### src/rtl/closest_hit_reducer_pkg.sv
// ============================================================================
// closest_hit_reducer_pkg : shared types/constants for the closest-hit reducer
// Revision 1.0
// ============================================================================
`default_nettype none

package closest_hit_reducer_pkg;

  localparam int unsigned MAX_SHAPES_DEF = 16;
  localparam int unsigned SIDX_W         = $clog2(MAX_SHAPES_DEF);

  typedef logic [SIDX_W-1:0] shape_idx_t;

  localparam logic [15:0] F16_POS_INF = 16'h7C00;

  typedef enum logic {
    ST_IDLE  = 1'b0,
    ST_ACCUM = 1'b1
  } state_t;

  typedef struct packed {
    logic        hit;
    shape_idx_t  idx;
    logic [15:0] sq_dist;
    logic [47:0] isect;
  } hit_record_t;

  // Nonnegative and not NaN; +inf counts as a number.
  function automatic logic f16_is_pos_num(input logic [15:0] x);
    return !x[15] && !((x[14:10] == 5'h1F) && (x[9:0] != 10'd0));
  endfunction

endpackage

`default_nettype wire

### src/rtl/closest_hit_reducer_lt.sv
// ============================================================================
// float16_pos_less_than : combinational a<b over nonnegative float16, NaN flag
// Revision 1.0
// ============================================================================
`default_nettype none

module float16_pos_less_than (
  input  logic [15:0] a_i,
  input  logic [15:0] b_i,
  output logic        lt_o,
  output logic        nan_o
);

  logic w_a_nan;
  logic w_b_nan;

  assign w_a_nan = (a_i[14:10] == 5'h1F) && (a_i[9:0] != 10'd0);
  assign w_b_nan = (b_i[14:10] == 5'h1F) && (b_i[9:0] != 10'd0);

  // With both sign bits clear, the raw bit pattern is monotonic in value.
  assign lt_o  = a_i < b_i;
  assign nan_o = w_a_nan | w_b_nan;

endmodule

`default_nettype wire

### src/rtl/closest_hit_reducer.sv
// ============================================================================
// closest_hit_reducer : per-ray nearest positive hit; optional CLOSEST_HIT_EPS_EN
// Revision 1.0
// ============================================================================
`default_nettype none

module closest_hit_reducer
  import closest_hit_reducer_pkg::*;
#(
  parameter int unsigned MAX_SHAPES  = MAX_SHAPES_DEF,
  parameter logic [15:0] MIN_SQ_DIST = 16'h1400
) (
  input  logic              clk,
  input  logic              rst,
  input  logic              abort,
  input  logic [SIDX_W:0]   num_shapes,
  input  logic              valid_in,
  input  logic              hit_in,
  input  logic [15:0]       sq_dist_in,
  input  logic [47:0]       isect_in,
  output logic              valid_out,
  output logic              ray_hit,
  output logic [SIDX_W-1:0] shape_idx,
  output logic [15:0]       sq_distance,
  output logic [47:0]       intersection,
  output logic              busy
);

`ifdef CLOSEST_HIT_EPS_EN
  localparam logic c_eps_en = 1'b1;
`else
  localparam logic c_eps_en = 1'b0;
`endif

  localparam logic [SIDX_W:0] c_one   = {{SIDX_W{1'b0}}, 1'b1};
  localparam logic [SIDX_W:0] c_max_n = MAX_SHAPES[SIDX_W:0];
  localparam hit_record_t     c_empty = '{hit: 1'b0, idx: '0, sq_dist: F16_POS_INF, isect: '0};

  state_t          state_q, state_d;
  logic [SIDX_W:0] count_q, count_d;
  logic [SIDX_W:0] n_q, n_d;
  hit_record_t     best_q, best_d;
  hit_record_t     out_q, out_d;
  logic            valid_q, valid_d;

  logic            w_above_min;
  logic            w_accept;
  logic            w_lt;
  logic            w_nan;
  logic            w_replace;
  logic [SIDX_W:0] w_n_req;
  logic [SIDX_W:0] w_n;
  hit_record_t     w_cand;
  hit_record_t     w_merge;

  float16_pos_less_than u_lt (
    .a_i   (sq_dist_in),
    .b_i   (best_q.sq_dist),
    .lt_o  (w_lt),
    .nan_o (w_nan)
  );

  assign w_above_min = sq_dist_in[14:0] >= MIN_SQ_DIST[14:0];
  assign w_accept    = hit_in && f16_is_pos_num(sq_dist_in) && (w_above_min || !c_eps_en);

  assign w_n_req = (num_shapes == '0) ? c_one : num_shapes;
  assign w_n     = (w_n_req > c_max_n) ? c_max_n : w_n_req;

  always_comb begin
    w_cand         = c_empty;
    w_cand.idx     = (state_q == ST_ACCUM) ? count_q[SIDX_W-1:0] : '0;
    if (w_accept) begin
      w_cand.hit     = 1'b1;
      w_cand.sq_dist = sq_dist_in;
      w_cand.isect   = isect_in;
    end
  end

  // Strict less-than keeps the lower index on ties; a miss-only best is always replaced.
  assign w_replace = w_accept && (!best_q.hit || (w_lt && !w_nan));
  assign w_merge   = w_replace ? w_cand : best_q;

  always_comb begin
    state_d = state_q;
    count_d = count_q;
    n_d     = n_q;
    best_d  = best_q;
    out_d   = out_q;
    valid_d = 1'b0;
    case (state_q)
      ST_IDLE: begin
        if (valid_in && !abort) begin
          best_d = w_cand;
          n_d    = w_n;
          if (w_n == c_one) begin
            out_d   = w_cand;
            valid_d = 1'b1;
          end else begin
            state_d = ST_ACCUM;
            count_d = c_one;
          end
        end
      end
      ST_ACCUM: begin
        if (abort) begin
          state_d = ST_IDLE;
          count_d = '0;
          best_d  = c_empty;
        end else if (valid_in) begin
          best_d = w_merge;
          if (count_q == n_q - c_one) begin
            out_d   = w_merge;
            valid_d = 1'b1;
            state_d = ST_IDLE;
            count_d = '0;
          end else begin
            count_d = count_q + c_one;
          end
        end
      end
      default: begin
        state_d = ST_IDLE;
        count_d = '0;
      end
    endcase
  end

  always_ff @(posedge clk or posedge rst) begin
    if (rst) begin
      state_q <= ST_IDLE;
      count_q <= '0;
      n_q     <= c_one;
      best_q  <= c_empty;
      out_q   <= c_empty;
      valid_q <= 1'b0;
    end else begin
      state_q <= state_d;
      count_q <= count_d;
      n_q     <= n_d;
      best_q  <= best_d;
      out_q   <= out_d;
      valid_q <= valid_d;
    end
  end

  assign valid_out    = valid_q;
  assign ray_hit      = out_q.hit;
  assign shape_idx    = out_q.idx;
  assign sq_distance  = out_q.sq_dist;
  assign intersection = out_q.isect;
  assign busy         = (state_q == ST_ACCUM);

endmodule

`default_nettype wire
### config.mk
export PLATFORM = asap7
export DESIGN_NAME = closest_hit_reducer
export DESIGN_NICKNAME = d
export VERILOG_FILES = /design/src/rtl/closest_hit_reducer_pkg.sv /design/src/rtl/closest_hit_reducer_lt.sv /design/src/rtl/closest_hit_reducer.sv
export SDC_FILE = /design/constraint.sdc
export NUM_CORES = 1
export LEC_CHECK = 0
export ABC_CLOCK_PERIOD_IN_PS = 973
export BUFFER_PORTS_ARGS = -buffer_cell BUFx4_ASAP7_75t_R
export CAP_MARGIN = 20
export CORE_ASPECT_RATIO = 0.5
export CORE_UTILIZATION = 54
export CORNER = WC
export CTS_BUF_LIST = BUFx2_ASAP7_75t_R BUFx4_ASAP7_75t_R BUFx8_ASAP7_75t_R
export DETAILED_ROUTE_END_ITERATION = 7
export MAX_ROUTING_LAYER = M5
export PLACE_DENSITY = 0.79
export SYNTH_ARGS = -nofsm -noshare
export SYNTH_HDL_FRONTEND = slang
export SYNTH_SLANG_ARGS = --single-unit
### constraint.sdc
# times in ps, capacitances in fF
create_clock -name clk -period 973 [get_ports clk]
set_clock_uncertainty 5 [all_clocks]
set_input_delay 48.65 -clock clk [delete_from_list [all_inputs] [get_ports clk]]
set_output_delay 48.65 -clock clk [all_outputs]
set_load 2 [all_outputs]
## Yosys cells after proc, flatten, opt, wreduce, memory -nomap -nowiden

Cells that the tools add are included.
Widths: inputs -> output; s select.

| storage, ports and cells | value |
|---|---|
| register bits | 150 |

| cells by class | value |
|---|---|
| eq/ne operators | 11 |
| reductions and logical operators | 20 |
| order comparisons | 2 |
| add/subtract/negate cells | 2 |
| bitwise logic cells | 2 |
| muxes and demuxes | 34 |

Operators by type and width:

| operator | count |
|---|---|
| $mux 69 | 9 |
| $pmux 69 s2 | 2 |
| $mux 64 | 1 |
| $mux 5 | 7 |
| $reduce_bool 10->1 | 2 |
| $lt 16x16->1 | 1 |
| $mux 1 | 11 |
| $eq 5x5->1 const B | 2 |
| $ne 2x2->1 const B | 5 |
| $pmux 5 s2 | 1 |
| $logic_and 1x1->1 | 7 |
| $add 5x1->5 const B | 1 |
| $eq 5x1->1 const B | 1 |
| $eq 5x5->1 | 1 |
| $gt 5x5->1 const B | 1 |
| $logic_not 1->1 | 5 |
| $logic_not 5->1 | 1 |
| $reduce_and 5->1 | 1 |
| $sub 5x1->5 const B | 1 |
| $mux 4 | 1 |
| $pmux 1 s2 | 2 |
| $reduce_and 2->1 | 2 |
| $ne 3x3->1 const B | 1 |
| $reduce_and 3->1 | 1 |
| other kinds (4) | 4 |

## Longest topological paths before layout

| logic depth | value |
|---|---|
| depth after elaboration | 12 |
| depth in mapped cells | 11 |

## Modules after synthesis

A second synthesis with hierarchy kept.

| second synthesis, totals | value |
|---|---|
| cell total of the unflattened synthesis | 862 |
| area total of the unflattened synthesis | 127.050 µm² |

Modules (own cells, without submodules):

| module | cells each | instances | area an instance (µm²) |
|---|---|---|---|
| closest_hit_reducer | 793 | 1 | 120.183 |
| float16_pos_less_than | 69 | 1 | 6.867 |

## Least setup slack after synthesis

Ideal clock, no wire load.

| timing | value |
|---|---|
| path kind | register to register |
| start | reg best_q[62] (netlist name) |
| end | reg best_q[0] (netlist name) |
| setup time | 10.9 ps |
| required time | 957.1 ps |
| path buffers | 4 |
| period minus slack after synthesis | 598.9 ps |
| cell stages (with the launch flop) | 12 |
| setup slack | 374.1 ps |
| arrival | 583.0 ps |
| cells stage by stage | DFFASRHQNx1 XOR2x2 AND5x1 AND5x1 OAI21x1 AO21x1 BUFx3 AND2x4 BUFx3 BUFx3 AO32x1 BUFx3 |

| on the way | value |
|---|---|
| longest elaborated chain between the ends | 11 |
| elaborated cells between the ends (all ways) | 12 |

RTL lines:

| item | line | text |
|---|---|---|
| start, declared | closest_hit_reducer.sv:42 | `hit_record_t best_q, best_d;` |
| start signal, assigned | closest_hit_reducer.sv:133 | `best_q <= c_empty;` |
| start signal, assigned | closest_hit_reducer.sv:140 | `best_q <= best_d;` |
| parallel branches: the longest is 4 deep, another holds $lt 16x16->1 | -- |  |
| $logic_and 1x1->1 (*) | closest_hit_reducer.sv:80 | `assign w_replace = w_accept && (!best_q.hit \|\| (w_lt && !w_nan));` |
| $logic_or 1x1->1 (*) | closest_hit_reducer.sv:80 |  |
| $logic_and 1x1->1 (*) | closest_hit_reducer.sv:80 |  |
| $mux 69 (*) | closest_hit_reducer.sv:81 | `assign w_merge = w_replace ? w_cand : best_q;` |
| $mux 69 (*) | closest_hit_reducer.sv:109 | `end else if (valid_in) begin` |
| $mux 69 (*) | closest_hit_reducer.sv:105 | `if (abort) begin` |
| $pmux 69 s2 (*) | closest_hit_reducer.sv:90 | `case (state_q)` |

Every way passes the cells marked *. The select of a mux whose other input is x is not followed.
A chain may end at the register's enable or synchronous reset.

## Final worst setup path

| timing | value |
|---|---|
| start | reg best_q[62] (netlist name) |
| end | reg best_q[20] (netlist name) |

Same word-level chain as after synthesis.

==> parameters.txt <==
Parameter                              Value

Floorplan
  Core outline area    225 sq um
  Effective utilization at floorplan    0.550
  Die outline area    298 sq um
  Horizontal extent of the die    23.4 um
  Height of the die    12.7 um
  Number of placed I/O pins    145
  Floorplan row count    39

Worst setup path
  Type of the worst setup path    reg -> reg
  Worst Path Max Fanout    45
  Cells on worst reg2reg path    8
  Sort of element at the start of the critical path    flop
  Endpoint arrival time on the critical path    814 ps
  Endpoint required time on the critical path    1027 ps
  Flop-to-flop setup slack    213 ps
  CP Capture Type    flop
  Destination of the worst register-to-register timing path    best_q[20]$_DFFE_PP0P_
  R2r startpoint    best_q[62]$_DFFE_PP1P_

Logic synthesis
  Async set-reset flop share out of synthesis    1.00
  Flops & latches, synth    150
  Gate Count Post-Synth    838
  Most frequent cell after synthesis    INVx1
  Synthesized cell area    124 sq um
  Post-synth top area share    0.459
  Flip-flop cell with the highest count after synthesis    DFFASRHQNx1
  Synth Area per Inst    0.148 sq um
  Sequential cell area fraction in the yosys report    0.459
  Library cells used by synthesis    35
  Main area contributors after synthesis    DFFASRHQNx1 (46%), AOI221x1 (7.9%), AO32x1 (6.3%)
  Total of warnings raised by yosys    1
  Top cells by instance count after synthesis    INVx1 (156), DFFASRHQNx1 (150), AND3x1 (76)
  Cell type with the largest total area after synthesis    DFFASRHQNx1

Pwr
  Share of total power in the clock network    0.264
  Combinational share of power    0.331
  P_int    277 uW
  Sequential group share of total power    0.405
  Switching share of total power    0.330
  NetSw    137 uW
  Leakage    1380 nW
  Power per standard cell area    2870 nW/um^2
  Worst IR Drop VDD    0.00133 V

Timing
  Total setup violations reported at the end of the flow    0
  Aggregate negative setup slack    0 ps
  Final hold violation count    0
  Period minus WS final    760 ps
  RSZ-0062 raised after global routing    false
  Max Clock Freq    1.32 GHz
  Slew at the pin with the worst max-slew slack    290 ps
  Max-slew violations    0
  Max transition margin    0.0930
  Worst setup margin    213 ps
  Part of the cycle the worst path needs    0.781

CTS
  Clock root cell    BUFx8
  Clock slew at reported path FFs    23 ps
  Clock buffer count from CTS    17
  Clock latency reported for the late side of the worst-skew pair    91 ps
  CTS tree    built
  Number of sinks driven by the clock tree    150
  Clock Path Buffers    2
  Maximum level of the CTS H-tree    4
  Setup fix buffers added after clock tree synthesis    0

Finish
  Utilization of the core after routing    0.645
  Filler Cell Count    1122
  Fraction of final layout cells with drive strength greater than 1    0.268
  Net count of the finished layout    1154
  Area growth syn-to-layout    17.2%
  Number of diodes    0

Global routing
  First-pass GRT wire length    4050 um
  Vias in the first global route    8032
  Total routing resource utilization after global routing    0.134
  Maximum number of pins on one net before global-route repair    87
  Final global-route overflow total    0

Detailed routing
  1st-iter DRT viols    354
  Detailed-route wire length    2540 um
  Number of remaining DRC errors    0
  Mean routed wirelength per cell    2.18 um
  Via Count    9022
  Detailed-router iteration count before antenna repair    4
  Remaining number of nets flagged by the antenna check after routing    0
  Avg Vias per Cell    7.72

Place
  Post-DP HPWL    1690 um
  # port buffers    144
  Pre-CTS setup slack    222 ps
  Routability cong.    0.620

Min path
  Type of the most critical hold path    in -> async

Run
  MaxCap Viol Count    0

Outcome
  Result of the run    completed
## worst max path at each step
stage | startpoint | to | slack [ps] | cells past startpoint
finish | best_q[62]$_DFFE_PP1P_ | best_q[20]$_DFFE_PP0P_ | 213 | 8
global route | best_q[62]$_DFFE_PP1P_ | best_q[20]$_DFFE_PP0P_ | 195 | 8
CTS | best_q[62]$_DFFE_PP1P_ | best_q[20]$_DFFE_PP0P_ | 220 | 8
detailed placement | best_q[62]$_DFFE_PP1P_ | best_q[20]$_DFFE_PP0P_ | 222 | 8
global placement | best_q[62]$_DFFE_PP1P_ | best_q[20]$_DFFE_PP0P_ | 237 | 8
floorplan | best_q[62]$_DFFE_PP1P_ | best_q[0]$_DFFE_PP0P_ | 374 | 11
## power by group through the flow
stage / sequential, mW / combinational (mW) / clock, mW
after floorplan: 0.167 / 0.0898 / 0
after global placement: 0.170 / 0.133 / 0
after detailed placement: 0.170 / 0.134 / 0
after CTS: 0.168 / 0.137 / 0.111
after global routing: 0.170 / 0.144 / 0.115
final: 0.169 / 0.137 / 0.110
## routing by layer
metal	vias up	track usage	wire length, um
M2	4956	0.247	903
M7	-	-	0
M1	3215	-	-
M5	0	0.0310	101
M3	724	0.202	1270
M6	0	-	0
M4	127	0.0249	267
## what timing repair did
| item | 4_1_cts | 5_1_grt |
|---|---|---|
| hold buffers | 43 | 8 |
| setup endpoints to repair | 0 | 0 |
| resized for setup | 0 | 0 |
| hold endpoints to repair | 43 | 8 |
## placed cells by master, fill, tap and decap left out, drive strengths merged
master,synthesis,routed
OR4,6,6
OAI21,5,5
AO22,6,6
AOI21,59,59
OR3,11,11
OR2,2,2
NAND2,20,20
AND2,13,13
OA21,11,11
AO21,16,16
OA22,2,2
INV,156,164
AOI221,48,48
OR5,2,2
AO211,1,1
DFFASRHQN,150,150
MAJ,3,3
AND5,3,3
AND4,7,7
AOI22,6,6
OA211,5,5
XOR2,13,13
AND3,76,76
AO221,10,10
OAI22,3,3
NAND3,3,3
BUF,131,227
XNOR2,2,2
TIEHI,1,150
AO32,67,67
## sequential cells by signal, indices dropped and copies added, names as in the netlist
| register | flops |
|---|---|
| sq_distance | 16 |
| best_q | 69 |
| intersection | 48 |
| shape_idx | 4 |
| n_q | 5 |
| busy | 1 |
| valid_out | 1 |
| count_q | 5 |
| ray_hit | 1 |
## metrics by stage
| step | hold slack [ps] | total power [mW] | instance area, sq um | instances |
|---|---|---|---|---|
| finish | 1.78 | 0.416 | 145 | 1169 |
| global route | 0.0711 | 0.430 | 145 | 1169 |
| CTS | 0.0562 | 0.416 | 144 | 1159 |
| detailed placement | 75.9 | 0.305 | 137 | 1086 |
| global placement | 75.5 | 0.303 | 137 | 1086 |
| floorplan | 50.2 | 0.257 | 130 | 987 |
## logic make-up after synthesis
family	after synthesis	share of synthesized area
fa+ha+maj	3	0.00318
simple gates	143	0.107
other cells	1	0.000353
xor+xnor	15	0.0194
flops	150	0.459
compound gates	239	0.261
buf+inv	287	0.150
## final cells by class
type / instances / area (sq um) / area share
inverter: 156 / 6.93 / 0.0477
timing repair buffer: 205 / 19.9 / 0.137
tap: 78 / 2.27 / 0.0157
clock buffer: 22 / 3.65 / 0.0251
sequential: 150 / 56.9 / 0.392
multi-input combinational: 400 / 48.4 / 0.333
clock inverter: 8 / 0.612 / 0.00422
tie: 150 / 6.56 / 0.0452
## worst max-delay path, cell delays in order, from the launching register on
cell and delay, ps:
DFFASRHQNx1 120, XOR2x2 68, AND5x1 68, AND5x1 70, OA21x2 41, OA21x2 47
AO21x2 132, BUFx2 106, AO32x1 59
No activity file was read; power rests on OpenSTA's default activity.
